File: config.mk
export PLATFORM = asap7
export DESIGN_NAME = io_handshake_unit
export DESIGN_NICKNAME = d
export VERILOG_FILES = /design/src/rtl/io_handshake_unit.sv
export SDC_FILE = /design/constraint.sdc
export NUM_CORES = 1
export LEC_CHECK = 0
export BUFFER_PORTS_ARGS = -buffer_cell BUFx4_ASAP7_75t_R
export CORE_MARGIN = 3
export CORE_UTILIZATION = 54
export CORNER = WC
export DETAILED_ROUTE_END_ITERATION = 8
export PLACE_DENSITY = 0.85
export SYNTH_ARGS = -nofsm -noshare
export SYNTH_HDL_FRONTEND = slang
export SYNTH_SLANG_ARGS = --single-unit
File: constraint.sdc
# times in ps, capacitances in fF
create_clock -name clock -period 560 [get_ports clock]
set_input_delay 140 -clock clock [delete_from_list [all_inputs] [get_ports clock]]
set_output_delay 140 -clock clock [all_outputs]
set_load 1 [all_outputs]
File: src/rtl/io_handshake_unit.sv
// -----------------------------------------------------------------------------
// io_handshake_unit
// Responds to the control unit's Input, Output and HALT strobes. An Input
// stalls the processor until the user presses the debounced enter button,
// then offers the synchronised switch value for one register-write cycle.
// An Output latches the register value into the display register. A HALT
// freezes the processor until reset.
//
// Optional feature (macro IO_OUTPUT_WAIT_EN): when defined, an Output also
// stalls the processor in an OUT_WAIT state until the user presses enter.
//
// Ports:
//   clock, reset     system clock, synchronous active-high reset
//   input_flag       current instruction is Input
//   output_flag      current instruction is Output
//   halt             current instruction is HALT
//   out_data         register value to display
//   switches         raw asynchronous user switches
//   enter_btn        raw asynchronous enter push-button, active-high
//   stall            freezes PC and register-file write (combinational)
//   in_data          zero-extended synchronised switches
//   in_valid         one-cycle write strobe for in_data (combinational)
//   display_value    last value output
//   display_valid    set on first output, sticky until reset
//   waiting_input    LED, high while waiting for a press
//   halted           processor halted
// -----------------------------------------------------------------------------
module io_handshake_unit #(
    parameter int unsigned DATA_W          = 32,
    parameter int unsigned SW_W            = 16,
    parameter int unsigned DEBOUNCE_CYCLES = 4
) (
    input  logic              clock,
    input  logic              reset,
    input  logic              input_flag,
    input  logic              output_flag,
    input  logic              halt,
    input  logic [DATA_W-1:0] out_data,
    input  logic [SW_W-1:0]   switches,
    input  logic              enter_btn,
    output logic              stall,
    output logic [DATA_W-1:0] in_data,
    output logic              in_valid,
    output logic [DATA_W-1:0] display_value,
    output logic              display_valid,
    output logic              waiting_input,
    output logic              halted
);

    localparam int unsigned CNT_W = (DEBOUNCE_CYCLES > 1) ? $clog2(DEBOUNCE_CYCLES) : 1;
    localparam logic [CNT_W-1:0] CNT_MAX = CNT_W'(DEBOUNCE_CYCLES - 1);

    // Switch bank must fit inside the datapath word.
    generate
        if (SW_W > DATA_W) begin : g_bad_sw_w
            $error("io_handshake_unit: SW_W must not exceed DATA_W");
        end
    endgenerate

    typedef enum logic [2:0] {
        ST_IDLE         = 3'd0,
        ST_WAIT_PRESS   = 3'd1,
        ST_WAIT_RELEASE = 3'd2,
        ST_HALTED       = 3'd3
`ifdef IO_OUTPUT_WAIT_EN
        ,
        ST_OUT_WAIT     = 3'd4
`endif
    } state_e;

    // Two-flop synchronisers
    logic [SW_W-1:0] sw_meta_q;
    logic [SW_W-1:0] sw_sync_q;
    logic            btn_meta_q;
    logic            btn_sync_q;

    // Debouncer
    logic             btn_db_q;
    logic             btn_db_d;
    logic [CNT_W-1:0] db_cnt_q;
    logic [CNT_W-1:0] db_cnt_d;
    logic             press_q;
    logic             press_d;

    // FSM and display
    state_e            state_q;
    state_e            state_d;
    logic              stall_c;
    logic              in_valid_c;
    logic              disp_load_c;
    logic [DATA_W-1:0] display_value_q;
    logic              display_valid_q;

    // Synchronise the asynchronous board inputs.
    always_ff @(posedge clock) begin
        if (reset) begin
            sw_meta_q  <= '0;
            sw_sync_q  <= '0;
            btn_meta_q <= 1'b0;
            btn_sync_q <= 1'b0;
        end else begin
            sw_meta_q  <= switches;
            sw_sync_q  <= sw_meta_q;
            btn_meta_q <= enter_btn;
            btn_sync_q <= btn_meta_q;
        end
    end

    // The level only flips after DEBOUNCE_CYCLES consecutive differing samples;
    // the press strobe is raised on the same edge that btn_db rises.
    always_comb begin
        btn_db_d = btn_db_q;
        db_cnt_d = '0;
        press_d  = 1'b0;
        if (btn_sync_q != btn_db_q) begin
            if (db_cnt_q == CNT_MAX) begin
                btn_db_d = btn_sync_q;
                press_d  = btn_sync_q;
            end else begin
                db_cnt_d = db_cnt_q + CNT_W'(1);
            end
        end
    end

    // Debouncer registers.
    always_ff @(posedge clock) begin
        if (reset) begin
            btn_db_q <= 1'b0;
            db_cnt_q <= '0;
            press_q  <= 1'b0;
        end else begin
            btn_db_q <= btn_db_d;
            db_cnt_q <= db_cnt_d;
            press_q  <= press_d;
        end
    end

    // State register.
    always_ff @(posedge clock) begin
        if (reset) begin
            state_q <= ST_IDLE;
        end else begin
            state_q <= state_d;
        end
    end

    // Next state, stall and write strobe. A press that peaks while still in
    // IDLE is a one-cycle pulse and is gone by the time WAIT_PRESS is entered.
    always_comb begin
        state_d     = state_q;
        stall_c     = 1'b0;
        in_valid_c  = 1'b0;
        disp_load_c = 1'b0;
        case (state_q)
            ST_IDLE: begin
                if (halt) begin
                    state_d = ST_HALTED;
                end else if (input_flag) begin
                    state_d = ST_WAIT_PRESS;
                    stall_c = 1'b1;
                end else if (output_flag) begin
                    disp_load_c = 1'b1;
`ifdef IO_OUTPUT_WAIT_EN
                    state_d = ST_OUT_WAIT;
`endif
                end
            end
            ST_WAIT_PRESS: begin
                if (press_q) begin
                    in_valid_c = 1'b1;
                    state_d    = ST_WAIT_RELEASE;
                end else begin
                    stall_c = 1'b1;
                end
            end
            ST_WAIT_RELEASE: begin
                // A follow-on Input is held here until the button is released.
                stall_c = input_flag;
                if (halt) begin
                    state_d = ST_HALTED;
                end else begin
                    disp_load_c = output_flag;
                    if (!btn_db_q) begin
                        state_d = ST_IDLE;
                    end
                end
            end
            ST_HALTED: begin
                stall_c = 1'b1;
            end
`ifdef IO_OUTPUT_WAIT_EN
            ST_OUT_WAIT: begin
                if (press_q) begin
                    state_d = ST_WAIT_RELEASE;
                end else begin
                    stall_c = 1'b1;
                end
            end
`endif
            default: begin
                state_d = ST_IDLE;
            end
        endcase
        // Reset aborts a pending accept in the same cycle.
        if (reset) begin
            in_valid_c = 1'b0;
        end
    end

    // Display register, sticky valid flag.
    always_ff @(posedge clock) begin
        if (reset) begin
            display_value_q <= '0;
            display_valid_q <= 1'b0;
        end else if (disp_load_c) begin
            display_value_q <= out_data;
            display_valid_q <= 1'b1;
        end
    end

    assign stall         = stall_c;
    assign in_valid      = in_valid_c;
    assign in_data       = DATA_W'(sw_sync_q);
    assign display_value = display_value_q;
    assign display_valid = display_valid_q;
    assign halted        = (state_q == ST_HALTED);
`ifdef IO_OUTPUT_WAIT_EN
    assign waiting_input = (state_q == ST_WAIT_PRESS) || (state_q == ST_OUT_WAIT);
`else
    assign waiting_input = (state_q == ST_WAIT_PRESS);
`endif

    // A write strobe must never coincide with a stall.
    a_valid_not_stalled : assert property (@(posedge clock) disable iff (reset)
        !(in_valid && stall));

endmodule
==> results.yml, run 1 <==
run_status:
  status: "finished clean"
placed_design:
  place_congestion: 0.550
  io_buffers: 106
  dp_hpwl_um: 799
global_routing:
  grt_pass1_wl_um: 1500
  gr-max-usage-layer: "M2"
  m4_usage: 0.0459
  grt_use_m2: 0.0854
  grt_pass1_vias: 2721
  grtUsageTotal: 0.0535
  grt_max_degree: 56
  use_m3: 0.0829
  grt-ovfl-total: 0
route:
  vias_per_cell: 6.28
  via_count: 2849
  detail-route-antenna-nets: 0
  drt-wirelength-per-cell_um: 2.26
  firstDrtPassIters: 4
  drt_iter0_drc: 91
  drc: 0
  routed_wl_um: 1030
power_and_ir_drop:
  p_leak_uw: 0.709
  clkPwrFrac: 0.311
  comb_power_share: 0.143
  p_sw_frac: 0.246
  power_frac_seq: 0.546
  p_int_uw: 178
  p_per_area_nw_per_um2: 4570
  p_switching_uw: 58.1
  ir_worst_vdd_v: 0.00123
timing:
  setup_violations: 0
  hold_viol_final: 0
  post-route-period-util: 0.897
  report.final.slew_viol_count: 0
  worstMarginPinSlew_ps: 240
  rsz0062_at_grt: "no"
  post-route-min-period_ps: 503
  setup_tns_ps: 0
  whs_ps: 61.8
  max_slew_margin: 0.249
  fmax_mhz: 1990
  skew_ps: 9.58
clocking:
  cts_resized: 0
  clk-insertion-delay-late_ps: 95
  cts.htree.levels: 3
  cts_tree: "done"
  cts_buffers: 9
  clkSinkCount: 73
  cts_setup_buffers: 0
  cts_hold_repair.buffers: 0
  clock_path_buffers: 2
  clk_pin_slew_ps: 56
  cts_root_buf: "BUFx2"
synthesis:
  synth.most_common_cell: "DFFHQNx1"
  ys_seq_area_frac: 0.479
  yosys.area.top_type_share: 0.479
  postSynthCellCount: 325
  synth_ff_type: "DFFHQNx1"
  ys_ff_latch: 73
  synth_common_cells: "DFFHQNx1 (73), INVx1 (55), BUFx2 (40)"
  synth_area_um2: 44.5
  async_flop_share: 0
  synth_top_area_cell: "DFFHQNx1"
  yosys_warnings: 1
  ys_types: 20
  yosys-top-cells-area: "DFFHQNx1 (48%), BUFx6f (11%), OA211x2 (8.9%)"
  synth.avg_cell_area_um2: 0.137
min_path:
  hp-class: "flip-flop to flip-flop"
setup_path:
  crit_path_end_kind: "output pin"
  crit_fanout: 7
  worst_ep_arrival_time_ps: 363
  critPathKind: "flip-flop to output pin"
  critPathRequiredTime_ps: 420
  start_kind: "flip-flop"
floorplanning:
  coreArea_um2: 77.9
  die_w_um: 15.1
  die-area_um2: 227
  ioPinCount: 123
  num_rows: 32
  die_h_um: 15.1
  initial_core_util: 0.571
cells_and_area:
  nFillCells: 418
  finalNetCount: 440
  diodes: 0
  drive_gt1_frac: 0.474
  syn_to_final_growth_pct: 16.4
flow_run:
  cap_violations: 0
-- flip-flops by register name (all words and copies together) (netlist names) --
register,count
press_q,1
db_cnt_q,2
display_value,32
display_valid,1
sw_meta_q,16
state_q,2
btn_meta_q,1
btn_sync_q,1
btn_db_q,1
sw_sync_q,16
-- per-stage QoR --
step           worst slack (ps)  total power, uW  utilization  cell area, um2  std cells
2_1_floorplan               181              160            -            45.1        340
3_3_place_gp               97.9              168        0.645            50.2        439
3_5_place_dp               96.4              168        0.645            50.2        439
4_1_cts                    52.8              237        0.664            51.8        454
5_1_grt                    37.6              243        0.664            51.8        454
6_report                   57.5              236        0.664            51.8        454
-- power by group through the flow --
stage / registers [uW] / clock network, uW / logic (uW)
after floorplan: 134 / 0 / 26.7
after global placement: 134 / 0 / 33.5
after detailed placement: 134 / 0 / 34.0
after CTS: 129 / 74.2 / 34.1
after global routing: 129 / 77.9 / 35.9
final: 129 / 73.6 / 33.7
-- placed cells by master, fill, tap and decap left out --
cell / netlist / layout
BUFx4: 0 / 106
INVx5: 0 / 1
AND3x1: 3 / 3
TIELOx1: 1 / 16
OR5x1: 30 / 30
OR5x2: 3 / 3
BUFx2: 40 / 10
OA211x2: 34 / 34
INVx2: 2 / 3
XOR2x2: 2 / 2
INVx1: 55 / 54
AO21x1: 1 / 1
AND2x4: 1 / 1
NAND2x1: 2 / 2
BUFx10: 0 / 2
AOI22x1: 1 / 1
BUFx3: 0 / 1
DFFHQNx1: 73 / 73
INVx6: 0 / 1
NOR2x1: 21 / 21
AND2x2: 18 / 18
OA21x2: 1 / 1
AND4x1: 1 / 1
OR3x1: 3 / 3
BUFx4f: 0 / 2
-- per-layer routing --
metal	wire [um]	up-vias	share of wire
M7	0	-	0
M6	0	0	0
M5	172	0	0.17
M4	178	92	0.17
M3	397	230	0.39
M2	279	1396	0.27
M1	-	1131	-
-- final timing paths --
path | start | to | slack (ps) | cells past startpoint
worst min-delay path | sw_meta_q[1] | sw_sync_q[1] | 62 | 1
worst max-delay path | state_q[0] | stall | 57 | 4
worst max register to register | state_q[0] | display_value[29] | 160 | 4
worst min register to register | sw_meta_q[1] | sw_sync_q[1] | 62 | 1
-- cell type report --
| class | count | area, um2 | share of cell area |
|---|---|---|---|
| flip-flops and latches | 73 | 21.3 | 0.411 |
| multi-input cells | 121 | 12.9 | 0.249 |
| repair buffers | 108 | 11.0 | 0.212 |
| inverters | 57 | 2.54 | 0.0490 |
| well taps | 64 | 1.87 | 0.0361 |
| clock buffers | 13 | 1.30 | 0.0251 |
| tie cells | 16 | 0.700 | 0.0135 |
| clock inverters | 2 | 0.219 | 0.00423 |
-- worst max-delay path, stage by stage (launching register included) --
cell      delay, ps
DFFHQNx1        129
NOR2x1           31
AO21x1           43
AOI22x1          23
BUFx4            44
-- cells by family after synthesis --
kind of cell / share of synthesized area
simple gates: 0.186
compound gates: 0.0968
other cells: 0.000984
xor+xnor: 0.00722
buf+inv: 0.231
flops: 0.479
(Power assumes the default switching activity.)
==> inputs of run 2 (changes only) <==
--- a/config.mk
+++ b/config.mk
@@ -11,5 +11,5 @@
 export CORNER = WC
 export DETAILED_ROUTE_END_ITERATION = 8
-export PLACE_DENSITY = 0.85
+export PLACE_DENSITY_LB_ADDON = 0.15
 export SYNTH_ARGS = -nofsm -noshare
 export SYNTH_HDL_FRONTEND = slang
==> constraint.sdc (replaced) <==
# times in ps, capacitances in fF
create_clock -name clock -period 560 [get_ports clock]
set_input_delay 84 -clock clock [delete_from_list [all_inputs] [get_ports clock]]
set_output_delay 84 -clock clock [all_outputs]
set_load 1 [all_outputs]
==> results.yml, run 2 (synthesized netlist as in run 1, its figures left out) <==
run_status:
  status: "finished clean"
route:
  drt_iter0_drc: 101
  firstDrtPassIters: 4
  wl_m4_um: 190
  vias_per_cell: 6.15
  drt-wirelength-per-cell_um: 2.20
  wl_m2_um: 303
  via_count: 2790
  wl_m3_um: 384
  routed_wl_um: 999
  drc: 0
  detail-route-antenna-nets: 0
setup_path:
  crit_fanout: 35
  worst_ep_arrival_time_ps: 423
  start_kind: "flip-flop"
  critPathKind: "flip-flop to output pin"
  critPathRequiredTime_ps: 476
  crit_path_end_kind: "output pin"
floorplanning:
  initial_core_util: 0.571
  die-area_um2: 227
  num_rows: 32
  die_h_um: 15.1
  ioPinCount: 123
  die_w_um: 15.1
  coreArea_um2: 77.9
timing:
  whs_ps: 17.4
  setup_violations: 0
  post-route-min-period_ps: 507
  report.final.slew_viol_count: 0
  skew_ps: 9.08
  rsz0062_at_grt: "no"
  worstMarginPinSlew_ps: 234
  fmax_mhz: 1970
  hold_viol_final: 0
  fin_ws_ps: 52.9
  setup_tns_ps: 0
  max_slew_margin: 0.269
  post-route-period-util: 0.905
clocking:
  cts_hold_repair.buffers: 0
  clk-insertion-delay-late_ps: 96
  clock_path_buffers: 2
  cts_tree: "done"
  cts_buffers: 9
  cts_resized: 0
  cts_setup_buffers: 0
  cts_root_buf: "BUFx2"
  clk_pin_slew_ps: 61
  clkSinkCount: 73
  cts.htree.levels: 3
cells_and_area:
  finalNetCount: 439
  multi_input_area_um2: 12.9
  syn_to_final_growth_pct: 16.5
  largest_reg_flops: 32
  register_area_um2: 21.3
  final_common_cell: "BUFx4"
  nFillCells: 440
  diodes: 0
  drive_gt1_frac: 0.474
  layout_common_cells: "BUFx4 (106), DFFHQNx1 (73), INVx1 (54)"
placed_design:
  io_buffers: 106
  dp_hpwl_um: 778
  place_congestion: 0.515
  pre_cts_ws_ps: 143
global_routing:
  grt-ovfl-total: 0
  grt_pass1_wl_um: 1520
  grt_max_degree: 56
  grt_pass1_vias: 2814
  grtUsageTotal: 0.0535
min_path:
  hp-class: "input pin to flip-flop"
power_and_ir_drop:
  p_per_area_nw_per_um2: 4610
  p_int_uw: 178
  p_switching_uw: 60.0
  clkPwrFrac: 0.318
  p_sw_frac: 0.251
  power_frac_seq: 0.541
  ir_worst_vdd_v: 0.00162
  comb_power_share: 0.141
  p_leak_uw: 0.711
flow_run:
  cap_violations: 0
## run 2: changes by cell type in the layout (fill, tap and decap cells not counted), sizes merged
cell | before | now
BUF | 121 | 118
INV | 59 | 62
## run 2: worst max-delay path, stage by stage, from the launching register on
cell and delay [ps]:
DFFHQNx1 127, INVx2 104, AND2x2 60, BUFx4 36
## run 2: final timing paths
kind / from / end / slack, ps / cells after the start
max: state_q[0] / waiting_input / 53 / 3
min: switches[13] / sw_meta_q[13] / 17 / 2
max reg2reg: state_q[1] / display_value[19] / 160 / 4
min reg2reg: sw_meta_q[2] / sw_sync_q[2] / 60 / 1
## run 2: metrics by stage
step | instances | cell area (um2) | utilization | total power [uW]
global route | 454 | 51.8 | 0.665 | 246
CTS | 454 | 51.8 | 0.665 | 240
finish | 454 | 51.8 | 0.665 | 239
detailed placement | 438 | 50.2 | 0.644 | 168
global placement | 438 | 50.2 | 0.644 | 168
floorplan | 340 | 45.1 | - | 160
## run 2: layout make-up
| class | count | area share |
|---|---|---|
| flip-flops and latches | 73 | 0.411 |
| multi-input cells | 121 | 0.249 |
| repair buffers | 107 | 0.211 |
| inverters | 57 | 0.0490 |
| well taps | 64 | 0.0360 |
| clock buffers | 11 | 0.0225 |
| tie cells | 16 | 0.0135 |
| clock inverters | 5 | 0.00844 |
## run 2: power groups by stage
stage / logic, uW / clock network, uW / registers, uW
CTS: 33.9 / 77.0 / 129
global placement: 33.6 / 0 / 134
detailed placement: 33.8 / 0 / 134
floorplan: 26.7 / 0 / 134
finish: 33.6 / 76.0 / 129
global route: 35.9 / 80.6 / 129
## run 2: metal layers
layer  global-route usage  up-vias  part of all wire
M6                      0        0                 0
M7                      0        -                 0
M3                 0.0858      203              0.38
M5                 0.0441        2              0.12
M4                 0.0510       78              0.19
M2                 0.0890     1377              0.30
M1                      -     1130                 -
